$ cat src/rtl/am_mod_arbiter_if.sv
// Modulator-side bus of am_mod_arbiter: the two voice-path sources with
// their tuning/depth settings, and the registered drive to the AM modulator.
interface am_mod_arbiter_if #(
  parameter int INPUT_WIDTH = 12,
  parameter int PHASE_WIDTH = 32
);
  logic [1:0]             req;
  logic [PHASE_WIDTH-1:0] fre0;
  logic [PHASE_WIDTH-1:0] fre1;
  logic [15:0]            deep0;
  logic [15:0]            deep1;
  logic [INPUT_WIDTH-1:0] wave0;
  logic [INPUT_WIDTH-1:0] wave1;
  logic [1:0]             grant;
  logic                   busy;
  logic [PHASE_WIDTH-1:0] center_fre;
  logic [15:0]            module_deep;
  logic [INPUT_WIDTH-1:0] wave_out;

  // Channel sources / observer side
  modport master (
    output req, fre0, fre1, deep0, deep1, wave0, wave1,
    input  grant, busy, center_fre, module_deep, wave_out
  );

  // Arbiter side
  modport slave (
    input  req, fre0, fre1, deep0, deep1, wave0, wave1,
    output grant, busy, center_fre, module_deep, wave_out
  );
endinterface

$ cat src/rtl/am_mod_arbiter.sv
// Round-robin time-sharing of one AM modulator between two transmit
// channels, with depth ramp-down/ramp-up around every hand-over.
// Optional macro AM_ARB_PREEMPT_EN: ch0 priority, a fresh ch0 request
// pre-empts a ch1 owner and wins the following arbitration.
module am_mod_arbiter #(
  parameter int INPUT_WIDTH = 12,
  parameter int PHASE_WIDTH = 32,
  parameter int SLOT_CYCLES = 48000,
  parameter int RAMP_STEP   = 4096
) (
  input logic              clk_in,
  input logic              RST,
  am_mod_arbiter_if.slave  bus
);

  typedef enum logic [2:0] {IDLE, LOAD, RAMP_UP, ACTIVE, RAMP_DOWN} state_t;

  localparam logic [23:0] SLOT_LAST = 24'(SLOT_CYCLES - 1);
  localparam logic [16:0] STEP17    = 17'(RAMP_STEP);

  state_t                 state_q, state_d;
  logic                   sel_q, sel_d;     // channel chosen by last arbitration
  logic                   last_q, last_d;   // last/current owner
  logic [15:0]            target_q, target_d;
  logic [23:0]            cnt_q, cnt_d;
  logic [1:0]             grant_q, grant_d;
  logic                   busy_q;
  logic [PHASE_WIDTH-1:0] cfre_q, cfre_d;
  logic [15:0]            md_q, md_d;
  logic [INPUT_WIDTH-1:0] wave_q, wave_d;

  logic                   arb_valid, arb_sel;
  logic                   owner_req, other_req, slot_end;
  logic [16:0]            up_sum;
  logic [15:0]            up_val, dn_val;
  logic                   preempt, force_ch0;
  logic [INPUT_WIDTH-1:0] wave_own;

`ifdef AM_ARB_PREEMPT_EN
  logic req0_q, pend_q;

  // Track ch0 request edges and remember a pre-emption until ch0 is loaded
  always_ff @(posedge clk_in) begin
    if (RST) begin
      req0_q <= 1'b0;
      pend_q <= 1'b0;
    end else begin
      req0_q <= bus.req[0];
      if (preempt)
        pend_q <= 1'b1;
      else if (state_q == LOAD)
        pend_q <= 1'b0;
    end
  end

  assign preempt   = last_q && (state_q == RAMP_UP || state_q == ACTIVE) &&
                     bus.req[0] && !req0_q;
  assign force_ch0 = pend_q;
`else
  assign preempt   = 1'b0;
  assign force_ch0 = 1'b0;
`endif

  // Arbitration, ramp arithmetic and slot bookkeeping helpers
  always_comb begin
    arb_valid = |bus.req;
    arb_sel   = 1'b0;
    if (bus.req == 2'b10)
      arb_sel = 1'b1;
    else if (bus.req == 2'b11)
      arb_sel = force_ch0 ? 1'b0 : ~last_q;
    owner_req = last_q ? bus.req[1] : bus.req[0];
    other_req = last_q ? bus.req[0] : bus.req[1];
    slot_end  = (cnt_q == SLOT_LAST);
    up_sum    = {1'b0, md_q} + STEP17;
    up_val    = (up_sum > {1'b0, target_q}) ? target_q : up_sum[15:0];
    dn_val    = ({1'b0, md_q} > STEP17) ? (md_q - STEP17[15:0]) : '0;
    wave_own  = last_q ? bus.wave1 : bus.wave0;
  end

  // State register
  always_ff @(posedge clk_in) begin
    if (RST) state_q <= IDLE;
    else     state_q <= state_d;
  end

  // Next-state logic
  always_comb begin
    state_d = state_q;
    unique case (state_q)
      IDLE:      if (arb_valid) state_d = LOAD;
      LOAD:      state_d = RAMP_UP;
      RAMP_UP: begin
        if (!owner_req || preempt) state_d = RAMP_DOWN;
        else if (up_val == target_q) state_d = ACTIVE;
      end
      ACTIVE: begin
        if (!owner_req || preempt || (slot_end && other_req))
          state_d = RAMP_DOWN;
      end
      RAMP_DOWN: begin
        if (md_q == '0) state_d = arb_valid ? LOAD : IDLE;
      end
      default:   state_d = IDLE;
    endcase
  end

  // Next values of the registered outputs and per-slot context
  always_comb begin
    sel_d    = sel_q;
    last_d   = last_q;
    target_d = target_q;
    cnt_d    = cnt_q;
    grant_d  = grant_q;
    cfre_d   = cfre_q;
    md_d     = md_q;
    wave_d   = '0;
    unique case (state_q)
      IDLE: sel_d = arb_sel;
      LOAD: begin
        cfre_d   = sel_q ? bus.fre1 : bus.fre0;
        target_d = sel_q ? bus.deep1 : bus.deep0;
        grant_d  = sel_q ? 2'b10 : 2'b01;
        last_d   = sel_q;
        cnt_d    = '0;
      end
      RAMP_UP: begin
        wave_d = wave_own;
        // Leaving for RAMP_DOWN holds the current depth for one cycle
        if (state_d != RAMP_DOWN) md_d = up_val;
      end
      ACTIVE: begin
        wave_d = wave_own;
        if (state_d == RAMP_DOWN || slot_end) cnt_d = '0;
        else                                  cnt_d = cnt_q + 24'd1;
      end
      RAMP_DOWN: begin
        wave_d = wave_own;
        md_d   = dn_val;
        if (md_q == '0) begin
          grant_d = '0;
          sel_d   = arb_sel;
        end
      end
      default: ;
    endcase
  end

  // Datapath and output registers
  always_ff @(posedge clk_in) begin
    if (RST) begin
      sel_q    <= 1'b0;
      last_q   <= 1'b1;
      target_q <= '0;
      cnt_q    <= '0;
      grant_q  <= '0;
      busy_q   <= 1'b0;
      cfre_q   <= '0;
      md_q     <= '0;
      wave_q   <= '0;
    end else begin
      sel_q    <= sel_d;
      last_q   <= last_d;
      target_q <= target_d;
      cnt_q    <= cnt_d;
      grant_q  <= grant_d;
      busy_q   <= (state_d != IDLE);
      cfre_q   <= cfre_d;
      md_q     <= md_d;
      wave_q   <= wave_d;
    end
  end

  assign bus.grant       = grant_q;
  assign bus.busy        = busy_q;
  assign bus.center_fre  = cfre_q;
  assign bus.module_deep = md_q;
  assign bus.wave_out    = wave_q;

endmodule

$ cat src/flat_wrapper.sv
// flat-port wrapper written by rule: the top's interface ports become plain ports
module am_mod_arbiter_flat 
#(
  parameter int INPUT_WIDTH = 12,
  parameter int PHASE_WIDTH = 32,
  parameter int SLOT_CYCLES = 48000,
  parameter int RAMP_STEP   = 4096
)
  (clk_in, RST, bus_req, bus_fre0, bus_fre1, bus_deep0, bus_deep1, bus_wave0, bus_wave1, bus_grant, bus_busy, bus_center_fre, bus_module_deep, bus_wave_out);
  am_mod_arbiter_if #(.INPUT_WIDTH(INPUT_WIDTH), .PHASE_WIDTH(PHASE_WIDTH)) bus_i ();
  input logic clk_in;
  input logic RST;
  input wire logic [$bits(bus_i.req)-1:0] bus_req;
  input wire logic [$bits(bus_i.fre0)-1:0] bus_fre0;
  input wire logic [$bits(bus_i.fre1)-1:0] bus_fre1;
  input wire logic [$bits(bus_i.deep0)-1:0] bus_deep0;
  input wire logic [$bits(bus_i.deep1)-1:0] bus_deep1;
  input wire logic [$bits(bus_i.wave0)-1:0] bus_wave0;
  input wire logic [$bits(bus_i.wave1)-1:0] bus_wave1;
  output wire logic [$bits(bus_i.grant)-1:0] bus_grant;
  output wire logic [$bits(bus_i.busy)-1:0] bus_busy;
  output wire logic [$bits(bus_i.center_fre)-1:0] bus_center_fre;
  output wire logic [$bits(bus_i.module_deep)-1:0] bus_module_deep;
  output wire logic [$bits(bus_i.wave_out)-1:0] bus_wave_out;
  assign bus_i.req = bus_req;
  assign bus_i.fre0 = bus_fre0;
  assign bus_i.fre1 = bus_fre1;
  assign bus_i.deep0 = bus_deep0;
  assign bus_i.deep1 = bus_deep1;
  assign bus_i.wave0 = bus_wave0;
  assign bus_i.wave1 = bus_wave1;
  assign bus_grant = bus_i.grant;
  assign bus_busy = bus_i.busy;
  assign bus_center_fre = bus_i.center_fre;
  assign bus_module_deep = bus_i.module_deep;
  assign bus_wave_out = bus_i.wave_out;
  am_mod_arbiter #(.INPUT_WIDTH(INPUT_WIDTH), .PHASE_WIDTH(PHASE_WIDTH), .SLOT_CYCLES(SLOT_CYCLES), .RAMP_STEP(RAMP_STEP)) u_core (.clk_in(clk_in), .RST(RST), .bus(bus_i));
endmodule
$ cat config.mk
export PLATFORM = ihp-sg13g2
export DESIGN_NAME = am_mod_arbiter_flat
export DESIGN_NICKNAME = d
export VERILOG_FILES = /design/src/rtl/am_mod_arbiter_if.sv /design/src/rtl/am_mod_arbiter.sv /design/src/flat_wrapper.sv
export SDC_FILE = /design/constraint.sdc
export NUM_CORES = 1
export LEC_CHECK = 0
export BUFFER_PORTS_ARGS = -buffer_cell sg13g2_buf_2
export CAP_MARGIN = 20
export CORE_AREA = 18 18 166 279
export DETAILED_ROUTE_END_ITERATION = 8
export DIE_AREA = 0 0 184 297
export SLEW_MARGIN = 20
export SYNTH_ARGS = -nofsm -noshare
export SYNTH_HDL_FRONTEND = slang
export SYNTH_SLANG_ARGS = --single-unit
export TNS_END_PERCENT = 30
$ cat constraint.sdc
create_clock -name clk_in -period 1.66 [get_ports clk_in]
set_clock_uncertainty 0.2 [all_clocks]
set_input_delay 0 -clock clk_in [delete_from_list [all_inputs] [get_ports clk_in]]
set_output_delay 0 -clock clk_in [all_outputs]
set_load 0.01 [all_outputs]
# After elaboration in Yosys (flattened, before gate mapping)

Cells that the tools add are included.

Logic and storage cells: 71
Bits in registers: 108
Output and inout bits: 63

Reductions and logical operators: 17
Bitwise operators: 2
Muxes and demuxes: 25
Equality and inequality tests: 12
Order comparisons: 2
Add/sub/neg operators: 3

Operator list:

| operator                                                        | number |
|---|---|
| 2-to-1 mux 16 bit                                               | 4 |
| one-hot mux 24 bit (2 select lines)                             | 1 |
| 2-to-1 mux 32 bit                                               | 1 |
| one-hot mux 16 bit (2 select lines)                             | 1 |
| adder 24 x 1 -> 24 bit, second input constant                   | 1 |
| equality test 24 x 16 -> 1 bit, second input constant           | 1 |
| 2-to-1 mux 24 bit                                               | 1 |
| adder 16 x 13 -> 17 bit, second input constant                  | 1 |
| greater-than comparator 17 x 16 -> 1 bit                        | 1 |
| equality test 16 bit                                            | 1 |
| greater-than comparator 16 x 13 -> 1 bit, second input constant | 1 |
| zero test 16 bit                                                | 1 |
| subtractor 16 x 13 -> 16 bit, second input constant             | 1 |
| 2-to-1 mux 3 bit                                                | 5 |
| one-hot mux 3 bit (5 select lines)                              | 1 |
| 2-to-1 mux 12 bit                                               | 1 |
| nonzero test 2 bit                                              | 4 |
| equality test 3 x 2 -> 1 bit, second input constant             | 2 |
| equality test 3 bit, second input constant                      | 2 |
| 2-to-1 mux 1 bit                                                | 6 |
| AND reduction 2 bit                                             | 3 |
| equality test 2 bit, second input constant                      | 2 |
| 2-to-1 mux 2 bit                                                | 2 |
| != test 2 x 1 -> 1 bit, second input constant                   | 2 |
| other kinds (12)                                                | 15 |

# Depth between registers and ports, before layout

Gate-level depths: netlist (run 1).

Word-level depth: 11
Depth in mapped cells: 11
Gate-level depth less buffers: 7

# Worst setup path before layout (run 1)

Ideal clock, no wire load.

Path type: register -> register
Start: register u_core.md_q[14] (netlist: u_core.bus.module_deep[14])
End: register u_core.md_q[10] (netlist: u_core.bus.module_deep[10])
Slack: -0.076 ns
Clock period less this slack: 1.736 ns
Cell stages (with the launch flop): 11
Arrival: 1.415 ns
Data required time: 1.338 ns
Cell sequence: dfrbpq_1 -> buf_8 -> nand3_1 -> xor2_1 -> a22oi_1 -> and4_1 -> a221oi_1 -> buf_4 -> nor3_2 -> buf_8 -> mux2_1

Word-level cells in the longest chain between the ends: 10

RTL lines:

| item                                     | RTL line              | source |
|---|---|---|
| from (decl)                              | am_mod_arbiter.sv:29  | `logic [15:0] md_q, md_d;` |
| from (signal assigned)                   | am_mod_arbiter.sv:169 | `md_q <= md_d;` |
| adder 16 x 13 -> 17 bit                  | am_mod_arbiter.sv:75  | `up_sum = {1'b0, md_q} + STEP17;` |
| greater-than comparator 17 x 16 -> 1 bit | am_mod_arbiter.sv:76  | `up_val = (up_sum > {1'b0, target_q}) ? target_q : up_sum[15:0];` |
| 2-to-1 mux 16 bit                        | am_mod_arbiter.sv:76  |  |
| equality test 16 bit                     | am_mod_arbiter.sv:95  | `else if (up_val == target_q) state_d = ACTIVE;` |
| 2-to-1 mux 3 bit                         | am_mod_arbiter.sv:95  |  |
| 2-to-1 mux 3 bit                         | am_mod_arbiter.sv:94  | `if (!owner_req \|\| preempt) state_d = RAMP_DOWN;` |
| one-hot mux 3 bit (5 select lines)       | am_mod_arbiter.sv:90  | `unique case (state_q)` |
| != test 3 bit                            | am_mod_arbiter.sv:130 | `if (state_d != RAMP_DOWN) md_d = up_val;` |
| != test 2 x 1 -> 1 bit (no source line)  | --                    |  |
| AND reduction 2 bit (no source line)     | --                    |  |

Several ways; a longest one is shown, not always the timed one. The select of a mux whose other input is x is not followed.
A chain may end at the register's enable or synchronous reset.

# Worst setup path after layout (run 1)

Start: register u_core.md_q[13] (netlist: u_core.bus.module_deep[13])
End: register u_core.md_q[8] (netlist: u_core.bus.module_deep[8])

The elaborated chain is that of the path after synthesis.

==> results of run 1 <==
-- cell usage in the layout (no fill, tap or decap), types with 58 or more instances in the layout --
master | netlist | final
buf_1 | 43 | 116
nand2_1 | 70 | 69
buf_2 | 4 | 207
and2_1 | 58 | 58
o21ai_1 | 67 | 67
nor2_1 | 102 | 101
a21oi_1 | 71 | 71
dlygate4sd3_1 | 0 | 124
dfrbpq_1 | 108 | 99
tiehi | 1 | 108
-- state kept, by name, indices dropped and copies added, names as in the netlist --
| signal | flops |
|---|---|
| u_core.bus.busy | 1 |
| u_core.bus.center_fre | 32 |
| u_core.bus.grant | 2 |
| u_core.bus.module_deep | 16 |
| u_core.bus.wave_out | 12 |
| u_core.cnt_q | 24 |
| u_core.last_q | 1 |
| u_core.sel_q | 1 |
| u_core.state_q | 3 |
| u_core.target_q | 16 |
-- repair_timing --
item | in CTS | in global routing
cloned | 0 | 0
gates resized for setup | 5 | 14
pin swaps | 9 | 15
hold buffers | 124 | 0
hold endpoints to repair | 71 | 0
endpoints found under the setup margin | 16 | 36
setup buffers | 7 | 6
-- power by group --
group / switching (mW) / internal [mW]
clock: 0.792 / 1.52
sequential: 0.0868 / 3.78
combinational: 0.622 / 0.716
total: 1.50 / 6.02
-- critical path: stages (launching register included) --
cell	delay (ns)
dfrbpq_2	0.20
nand3_1	0.11
xor2_1	0.14
a22oi_1	0.14
and4_1	0.18
a221oi_1	0.10
nor3_2	0.19
buf_2	0.15
mux2_1	0.16
-- cell type report --
| cell class | instances | share of cell area |
|---|---|---|
| Multi-Input combinational cell | 565 | 0.310 |
| Sequential cell | 108 | 0.307 |
| Timing Repair Buffer | 446 | 0.282 |
| Clock buffer | 28 | 0.0480 |
| Tie cell | 108 | 0.0453 |
| Inverter | 21 | 0.00672 |
| Clock inverter | 4 | 0.00126 |
-- worst paths after layout --
| check | from | endpoint | cells past startpoint |
|---|---|---|---|
| hold reg to reg | u_core.bus.grant[1] | u_core.bus.grant[1] | 2 |
| setup reg to reg | u_core.bus.module_deep[13] | u_core.bus.module_deep[8] | 8 |
| hold / removal | RST | u_core.state_q[2] | 3 |
| setup / recovery | u_core.bus.module_deep[13] | u_core.bus.module_deep[8] | 8 |
-- stage by stage --
| stage | instances | setup TNS (ns) |
|---|---|---|
| after detailed placement | 1111 | -0.766 |
| after global placement | 1111 | -0.381 |
| after floorplan | 857 | -0.222 |
| final | 1280 | -0.269 |
| after global routing | 1280 | -2.15 |
| after CTS | 1274 | -0.220 |
-- routing by layer --
metal	track usage	vias up	part of all wire
Metal1	-	3542	-
Metal2	0.205	2962	0.57
Metal3	0.0967	231	0.37
Metal4	0.00819	2	0.067
Metal5	0	-	0.00010
-- cells by family after synthesis --
group,after synthesis,synth area share
AND/OR/NAND/NOR,369,0.283
flip-flops,108,0.470
other,1,0.000645
AO/OA/AOI/OAI,149,0.124
multiplexers,16,0.0258
buffers and inverters,76,0.0563
XOR/XNOR,31,0.0400
==> key figures, run 1 <==
Logic synthesis
  • Post-synthesis sequential area ratio: 0.470
  • Commonest cells post-synth: 108 x dfrbpq_1, 102 x nor2_1, 71 x a21oi_1
  • Flops & latches, synth: between 100 and 150
  • Main area contributors after synthesis: dfrbpq_1 47%, nor2_1 6.6%, a21oi_1 5.7%, o21ai_1 5.4%, and2_1 4.7%
  • Area leader, netlist: dfrbpq_1
  • Synth Area per Inst: about 15 µm²
  • Main synth FF type: dfrbpq_1
  • Synthesized area: 11,300 µm²
  • Library cells used by synthesis: 33
  • Most frequent cell after synthesis: dfrbpq_1
  • Mapped Cells: 750
  • Top-area cell type share of the netlist area: 0.470
  • Warnings, synthesis: 1

Die
  • Core Area: 37,900 µm²
  • IO Count: 187
  • Die area: 54,600 µm²
  • Die Wd: 184 µm
  • Tapcell Cnt: 0
  • Cell Rows: 68
  • Die Ht: 297 µm
  • Initial Util: 0.297

Pwr
  • Overall Power: 7.53 mW
  • Pwr Density: 435 nW/µm²
  • Leakage: 1410 nW
  • VDD IR-drop max: approximately 16,000 µV

STA
  • Period Utilization, post-route: 1.02
  • Final Hold Viols: 0
  • Pins Over Slew Limit: 0
  • Final WS setup: -0.0317 ns
  • Least-Margin Pin Slew: 0.333 ns
  • RSZ-0062 raised after global routing: yes
  • Max-fanout violation count: 1
  • Setup-failing EPs final: 13
  • Headroom to the max-slew limit: 0.867
  • Hold slack: 0.0675 ns
  • Max Freq: roughly 590 MHz
  • Fin crit period: roughly 1.7 ns

Setup path
  • WS Path Type: reg2reg
  • Crit Path Max Fanout: 4
  • Startpoint Class: flip-flop
  • Crit path DAT: 1.67 ns
  • R2R Setup Slk: -0.03 ns
  • CP Data Required Time: 1.64 ns
  • Crit. End Element: flip-flop

Routing
  • Initial drt markers: ~390
  • WL Metal2: 17.0 mm
  • Iteration count of the initial detailed-routing pass: 4
  • Routed Metal3 length: 11.0 mm
  • DR WL Metal4: 2.01 mm
  • Vias: ~6,700
  • ANT nets after route: 0
  • Drt total wl: 30.0 mm
  • DR vias/cell: ~5.3
  • Wirelength per Cell: between 20 and 25 µm
  • Remaining DRCs: 0

Min path
  • Hold Crit Class: in2reg

GRT
  • Gr ovfl total: 0
  • GRT Overall Usage: 0.0745
  • Largest net degree at the start of global routing: 17
  • First-pass GRT wire length: ~46 mm
  • Vias in the first global route: 6,638
  • Antenna violations before repair: 0

Layout
  • FILL cells: 2,274
  • Register Area: 5310 µm²
  • Util after Layout: 0.456
  • Area of the multi-input gates: 5360 µm²
  • Synthesis-to-layout area growth: 53.6%
  • Nets: 1,391
  • Antenna fix cells: 0
  • Final instance area: ~17,000 µm²
  • Share of layout cells above drive strength 1: 0.198

Placed design
  • Placed cell areas: 14,200 µm²
  • Pre-CTS WS: -0.0706 ns
  • DPL Wire Length: about 22 mm
  • Gpl congestion: 0.557
  • Buffers on Ports: 186

Flow run
  • Max-Cap Viols: 0

Clock tree
  • Root Driver: buf_8
  • Inserted Clock Buffers: 17
  • CTS H-tree depth: 4
  • Clk sinks: 108
  • CTS tree: built
  • Clock Tree Buf Depth: 2
  • Latest clock arrival within the worst-skew pair: 0.30 ns
  • Reg clk slew, reported paths: 0.03 ns

Status
  • Failing checks: max-fanout violations, negative setup slack
  • Outcome: complete, but fails checks
Power figures use the tool's default switching activity.
==> run 2: changes to the inputs <==
--- a/config.mk
+++ b/config.mk
@@ -10,6 +10,7 @@
 export CORE_AREA = 18 18 166 279
 export DETAILED_ROUTE_END_ITERATION = 8
 export DIE_AREA = 0 0 184 297
+export MAX_ROUTING_LAYER = Metal4
 export SLEW_MARGIN = 20
 export SYNTH_ARGS = -nofsm -noshare
 export SYNTH_HDL_FRONTEND = slang
==> constraint.sdc (replaced) <==
create_clock -name clk_in -period 2 [get_ports clk_in]
set_clock_uncertainty 0.2 [all_clocks]
set_input_delay 0 -clock clk_in [delete_from_list [all_inputs] [get_ports clk_in]]
set_output_delay 0 -clock clk_in [all_outputs]
set_load 0.01 [all_outputs]
==> key figures, run 2 (synthesis gave the netlist of run 1 again) <==
STA
  • Setup-failing EPs final: 0
  • Max-fanout violation count: 1
  • Pins Over Slew Limit: 0
  • Fin crit period: 1.86 ns
  • Setup TNS: 0 ns
  • Final Hold Viols: 0
  • Headroom to the max-slew limit: 0.867
  • Max Freq: 537 MHz
  • Period Utilization, post-route: 0.930
  • Least-Margin Pin Slew: approximately 0.33 ns
  • RSZ-0062 raised after global routing: no

Setup path
  • R2r worst-path depth: 8
  • CP Data Required Time: 1.98 ns
  • CP bufs+invs: 1
  • RR Endpoint: u_core.bus.module_deep[12]
  • CP max-delay cell: a221oi_1
  • CP startpoint: u_core.target_q[8]
  • Setup crit end: u_core.bus.module_deep[12]
  • Max incr delay on CP: 0.25 ns
  • Crit. End Element: flip-flop
  • Reg2reg start: u_core.target_q[8]
  • Startpoint Class: flip-flop
  • WS Path Type: reg2reg
  • CP Depth: 8
  • Crit path cell chain: nand2b_1 -> nand4_1 -> a221oi_1 -> a221oi_1 -> a221oi_1 -> buf_1 -> nand3b_1 -> and4_1
  • Crit path DAT: 1.84 ns
  • R2R Setup Slk: 0.14 ns
  • Delay-heaviest family, CP: compound AO/OA/AOI/OAI gates
  • Crit Path Max Fanout: 8
  • CP most frequent cell: a221oi_1

Routing
  • Vias: 6,395
  • Drt total wl: 28.3 mm
  • Iteration count of the initial detailed-routing pass: 5
  • Wirelength per Cell: around 23 µm
  • ANT nets after route: 0
  • Top layer reached by signal wires: Metal4
  • Initial drt markers: around 330
  • DR vias/cell: 5.28
  • Remaining DRCs: 0
  • DR WL Metal4: 1.09 mm
  • WL Metal2: 16.7 mm
  • Routed Metal3 length: 10.5 mm

Pwr
  • Leakage: 1440 nW
  • Overall Power: just over 6 mW
  • Combinational share of power: 0.174
  • VDD IR-drop max: 13,100 µV
  • Net Sw Power: 1.19 mW
  • Switching Share: 0.194
  • Clk pwr share: 0.300
  • Pwr Density: 368 nW/µm²
  • Sequential power share: 0.526
  • Pint: roughly 5 mW

GRT
  • Antenna violations before repair: 0
  • GRT Overall Usage: 0.0951
  • Largest net degree at the start of global routing: 17
  • First-pass GRT wire length: 43.2 mm
  • Gr ovfl total: 0
  • Vias in the first global route: 6,331

Layout
  • Final instance area: 16,600 µm²
  • Share of layout cells above drive strength 1: 0.177
  • Antenna fix cells: 0
  • Max reg flops: 32
  • Util after Layout: 0.439
  • Synthesis-to-layout area growth: 47.8%
  • FILL cells: 2,322
  • Area of the multi-input gates: 5320 µm²
  • Nets: 1,333
  • Most frequent cells in the layout: 191 x buf_2, 127 x dlygate4sd3_1, 108 x dfrbpq_1, 108 x tiehi, 102 x nor2_1
  • Register Area: 5290 µm²
  • Commonest non-fill, non-tap cell in the layout: buf_2

Min path
  • Hold Crit Class: in2reg

Clock tree
  • Root Driver: buf_8
  • Clk sinks: between 100 and 150
  • CTS H-tree depth: 4
  • Reg clk slew, reported paths: 0.03 ns
  • Inserted Clock Buffers: 17
  • CTS tree: built
  • Clock Tree Buf Depth: 2
  • Latest clock arrival within the worst-skew pair: ~0.30 ns

Flow run
  • Max-Cap Viols: 0

Placed design
  • Gpl congestion: 0.697
  • Buffers on Ports: 186
  • Placed cell areas: 13,800 µm²
  • DPL Wire Length: 21.1 mm

Die
  • Core Area: between 30,000 and 40,000 µm²
  • Die Wd: 184 µm
  • Die Ht: 297 µm
  • Tapcell Cnt: 0
  • Die area: 54,600 µm²
  • Initial Util: 0.297
  • Cell Rows: 68
  • IO Count: 187

Status
  • Outcome: complete, but fails checks
  • Failing checks: max-fanout violations
run 2: worst min path at each step:
stage | from | endpoint | slack [ns] | depth (start not counted)
after floorplan | bus_req[1] | u_core.sel_q | -0.09 | 2
after global routing | bus_wave0[0] | u_core.bus.wave_out[0] | 0.08 | 5
after CTS | bus_wave0[4] | u_core.bus.wave_out[4] | 0.06 | 5
final | bus_wave0[7] | u_core.bus.wave_out[7] | 0.09 | 5
after detailed placement | bus_wave1[4] | u_core.bus.wave_out[4] | -0.0006 | 3
after global placement | bus_wave1[9] | u_core.bus.wave_out[9] | -0.005 | 3
run 2: cell type report:
type                    instances  share of cell area
clock buffers                  17              0.0451
clock inverters                 4             0.00131
inverters                      21             0.00687
multi-input cells             565               0.320
flip-flops and latches        108               0.318
tie cells                     108              0.0471
repair buffers                388               0.261
run 2: worst min-delay path, stage by stage:
cell           delay (ns)
buf_2                0.06
nor2b_1              0.06
a21oi_1              0.04
dlygate4sd3_1        0.36
nor2_1               0.03
run 2: stage by stage:
| step | hold slack, ns | instances | setup slack (ns) |
|---|---|---|---|
| 6_report | 0.0889 | 1211 | 0.139 |
| 5_1_grt | 0.0814 | 1211 | 0.0148 |
| 4_1_cts | 0.0555 | 1208 | 0.113 |
| 3_5_place_dp | -0.000575 | 1060 | 0.128 |
| 3_3_place_gp | -0.00472 | 1060 | 0.167 |
| 2_1_floorplan | -0.0861 | 857 | 0.264 |
run 2: layer usage:
metal   vias to the layer above  track usage
Metal1                     3409            -
Metal2                     2836        0.196
Metal3                      150       0.0894
Metal4                        0      0.00193
Metal5                        -            -
run 2: repair_timing:
action,in CTS,in global routing
hold endpoints to repair,77,0
hold buffers,127,0
endpoints found under the setup margin,0,8
setup buffers,0,3
resized for setup,0,0
run 2: power groups by stage:
stage	clock (mW)	combinational, mW	sequential [mW]
after detailed placement	0	0.812	3.25
after global routing	1.95	1.17	3.23
after global placement	0	0.807	3.24
after floorplan	0	0.506	3.24
after CTS	1.89	1.05	3.22
final	1.84	1.06	3.22
==> run 3: changes to the inputs <==
--- a/config.mk
+++ b/config.mk
@@ -5,14 +5,15 @@
 export SDC_FILE = /design/constraint.sdc
 export NUM_CORES = 1
 export LEC_CHECK = 0
+export ABC_AREA = 1
 export BUFFER_PORTS_ARGS = -buffer_cell sg13g2_buf_2
 export CAP_MARGIN = 20
-export CORE_AREA = 18 18 166 279
+export CORE_AREA = 18 18 162 272
 export DETAILED_ROUTE_END_ITERATION = 8
-export DIE_AREA = 0 0 184 297
+export DIE_AREA = 0 0 180 290
 export MAX_ROUTING_LAYER = Metal4
 export SLEW_MARGIN = 20
 export SYNTH_ARGS = -nofsm -noshare
 export SYNTH_HDL_FRONTEND = slang
 export SYNTH_SLANG_ARGS = --single-unit
-export TNS_END_PERCENT = 30
+export TNS_END_PERCENT = 10
==> key figures, run 3 <==
Setup path
  • CP startpoint: u_core.cnt_q[0]
  • WS Path Type: reg2reg
  • Startpoint Class: flip-flop
  • Reg2reg start: u_core.cnt_q[0]
  • Crit. End Element: flip-flop
  • CP Data Required Time: around 2.0 ns
  • Crit Path Max Fanout: 4
  • Crit path DAT: 1.96 ns

Die
  • Tapcell Cnt: 0
  • Die Wd: between 150 and 200 µm
  • Die Ht: 290 µm
  • Cell Rows: 66
  • Initial Util: 0.298
  • Core Area: roughly 36,000 µm²
  • Die area: roughly 52,000 µm²
  • IO Count: 187

STA
  • Headroom to the max-slew limit: 0.890
  • Fin crit period: 1.98 ns
  • Setup-failing EPs final: 0
  • Setup TNS: 0 ns
  • Pins Over Slew Limit: 0
  • Max-fanout violation count: 1
  • Least-Margin Pin Slew: roughly 0.28 ns
  • Final Hold Viols: 0
  • Period Utilization, post-route: 0.991
  • Max Freq: 505 MHz
  • RSZ-0062 raised after global routing: yes

Pwr
  • Overall Power: 6.89 mW
  • Pwr Density: 419 nW/µm²
  • Leakage: 1320 nW
  • VDD IR-drop max: 5170 µV

Clock tree
  • Reg clk slew, reported paths: 0.03 ns
  • Latest clock arrival within the worst-skew pair: 0.30 ns
  • CTS H-tree depth: 4
  • Root Driver: buf_8
  • CTS tree: built
  • Clock Tree Buf Depth: 2
  • Clk sinks: about 110
  • Inserted Clock Buffers: 17

GRT
  • Vias in the first global route: 6,249
  • Gr ovfl total: 0
  • GRT Overall Usage: 0.0977
  • First-pass GRT wire length: 42.4 mm
  • Metal4 usage: 0
  • Grt Metal3 use: 0.0913
  • Busiest grt layer: Metal2
  • GRT Metal2 Usage: 0.204
  • Largest net degree at the start of global routing: 17
  • Antenna violations before repair: 0

Routing
  • Drt total wl: 27.6 mm
  • DR WL Metal4: around 950 µm
  • Remaining DRCs: 0
  • Initial drt markers: 360
  • DR vias/cell: between 5 and 6
  • WL Metal2: 16.4 mm
  • Wirelength per Cell: 22.2 µm
  • Routed Metal3 length: 10.2 mm
  • Vias: 6,486
  • Iteration count of the initial detailed-routing pass: 4
  • ANT nets after route: 0

Status
  • Outcome: complete, but fails checks
  • Failing checks: max-fanout violations

Min path
  • Hold_sp: RST
  • Hold Crit Class: in2reg

Placed design
  • DPL Wire Length: 21.0 mm
  • Gpl congestion: about 0.68
  • Buffers on Ports: 186

Layout
  • Nets: 1,365
  • Synthesis-to-layout area growth: 54.3%
  • Antenna fix cells: 0
  • Max reg flops: 32
  • FILL cells: ~2,100
  • Share of layout cells above drive strength 1: 0.197
  • Commonest non-fill, non-tap cell in the layout: buf_2
  • Most frequent cells in the layout: 192 x buf_2, 149 x a21oi_1, 124 x dlygate4sd3_1

Logic synthesis
  • Synthesized area: 10,700 µm²
  • Mapped Cells: 750
  • Top-area cell type share of the netlist area: 0.496
  • Main synth FF type: dfrbpq_1
  • Library cells used by synthesis: 28
  • Commonest cells post-synth: 149 x a21oi_1, 108 x dfrbpq_1, 93 x nand2_1
  • Flops & latches, synth: 108
  • Main area contributors after synthesis: dfrbpq_1 50%, a21oi_1 13%, nand2_1 6.3%, o21ai_1 5.1%, nor2b_1 4.4%
  • Warnings, synthesis: 1
  • Area leader, netlist: dfrbpq_1
  • Post-synthesis sequential area ratio: 0.496
  • Most frequent cell after synthesis: a21oi_1
  • Synth Area per Inst: 14.2 µm²

Flow run
  • Max-Cap Viols: 0
## run 3: cell count changes in the layout (fill, tap and decap cells not counted), sizes merged, moves of 16 or more
cell / change
mux2: -16
buf: +26
nor2b: +17
nor2: -49
xor2: -17
inv: +51
nand3: +22
a21oi: +78
and2: -54
nand2: +29
## run 3: cell type report
type | count | area [µm²] | share of cell area
clock inverters | 4 | 21.8 | 0.00132
flip-flops and latches | 108 | 5290 | 0.322
tie cells | 108 | 784 | 0.0476
inverters | 72 | 394 | 0.0239
repair buffers | 411 | 4530 | 0.275
multi-input cells | 523 | 4690 | 0.285
clock buffers | 17 | 749 | 0.0455
## run 3: power by group
group	switching, mW	internal (mW)
registers	0.106	3.24
clock network	0.638	1.20
logic	0.862	0.837
total	1.61	5.28
## run 3: cells by family (layout without fill, tap and decap cells)
| family | after synthesis | count (layout) | synth area share |
|---|---|---|---|
| XOR/XNOR | 6 | 6 | 0.00816 |
| flip-flops | 108 | 108 | 0.496 |
| other | 1 | 108 | 0.000680 |
| AND/OR/NAND/NOR | 303 | 303 | 0.242 |
| AO/OA/AOI/OAI | 214 | 214 | 0.183 |
| buffers and inverters | 118 | 504 | 0.0701 |
## run 3: final timing paths
check / endpoint / slack (ns) / cells after the start
max: u_core.cnt_q[23] / 0.02 / 15
min: u_core.bus.grant[1] / 0.04 / 3
max reg2reg: u_core.cnt_q[23] / 0.02 / 15
min reg2reg: u_core.bus.grant[1] / 0.10 / 2
## run 3: worst max-delay path, stage by stage, from the launching register on
cell and delay (ns):
dfrbpq_2 0.20, nand3_1 0.12, nor2b_2 0.08, nand2_2 0.06
nor2b_2 0.07, nand2_2 0.09, nor3_2 0.13, nand2_2 0.10
nor3_2 0.11, and2_2 0.14, nand2_2 0.06, nor3_2 0.12
nand2_2 0.10, buf_1 0.09, nor4_2 0.14, nor3_2 0.05
## run 3: metrics by stage
stage / hold WS (ns) / instance area [µm²] / cells / setup slack (ns) / utilization
floorplan: -0.0934 / 11400 / 857 / 0.189 / -
global placement: -0.0421 / 13400 / 1072 / 0.0170 / 0.373
detailed placement: -0.0403 / 13400 / 1072 / 0.0207 / 0.373
CTS: 0.0228 / 16200 / 1217 / 0.00807 / 0.452
global route: 0.0284 / 16500 / 1243 / -0.133 / 0.460
finish: 0.0399 / 16500 / 1243 / 0.0182 / 0.460
## run 3: timing repair
action / 4_1_cts / 5_1_grt
pin swaps: 0 / 13
hold buffers: 124 / 0
resized for setup: 1 / 21
setup buffers: 0 / 26
setup endpoints to repair: 1 / 38
hold endpoints to repair: 90 / 0
## run 3: metal layers
layer / up-vias / share of wire
Metal1: 3468 / -
Metal3: 150 / 0.37
Metal2: 2868 / 0.60
Metal4: 0 / 0.034
Metal5: - / 0
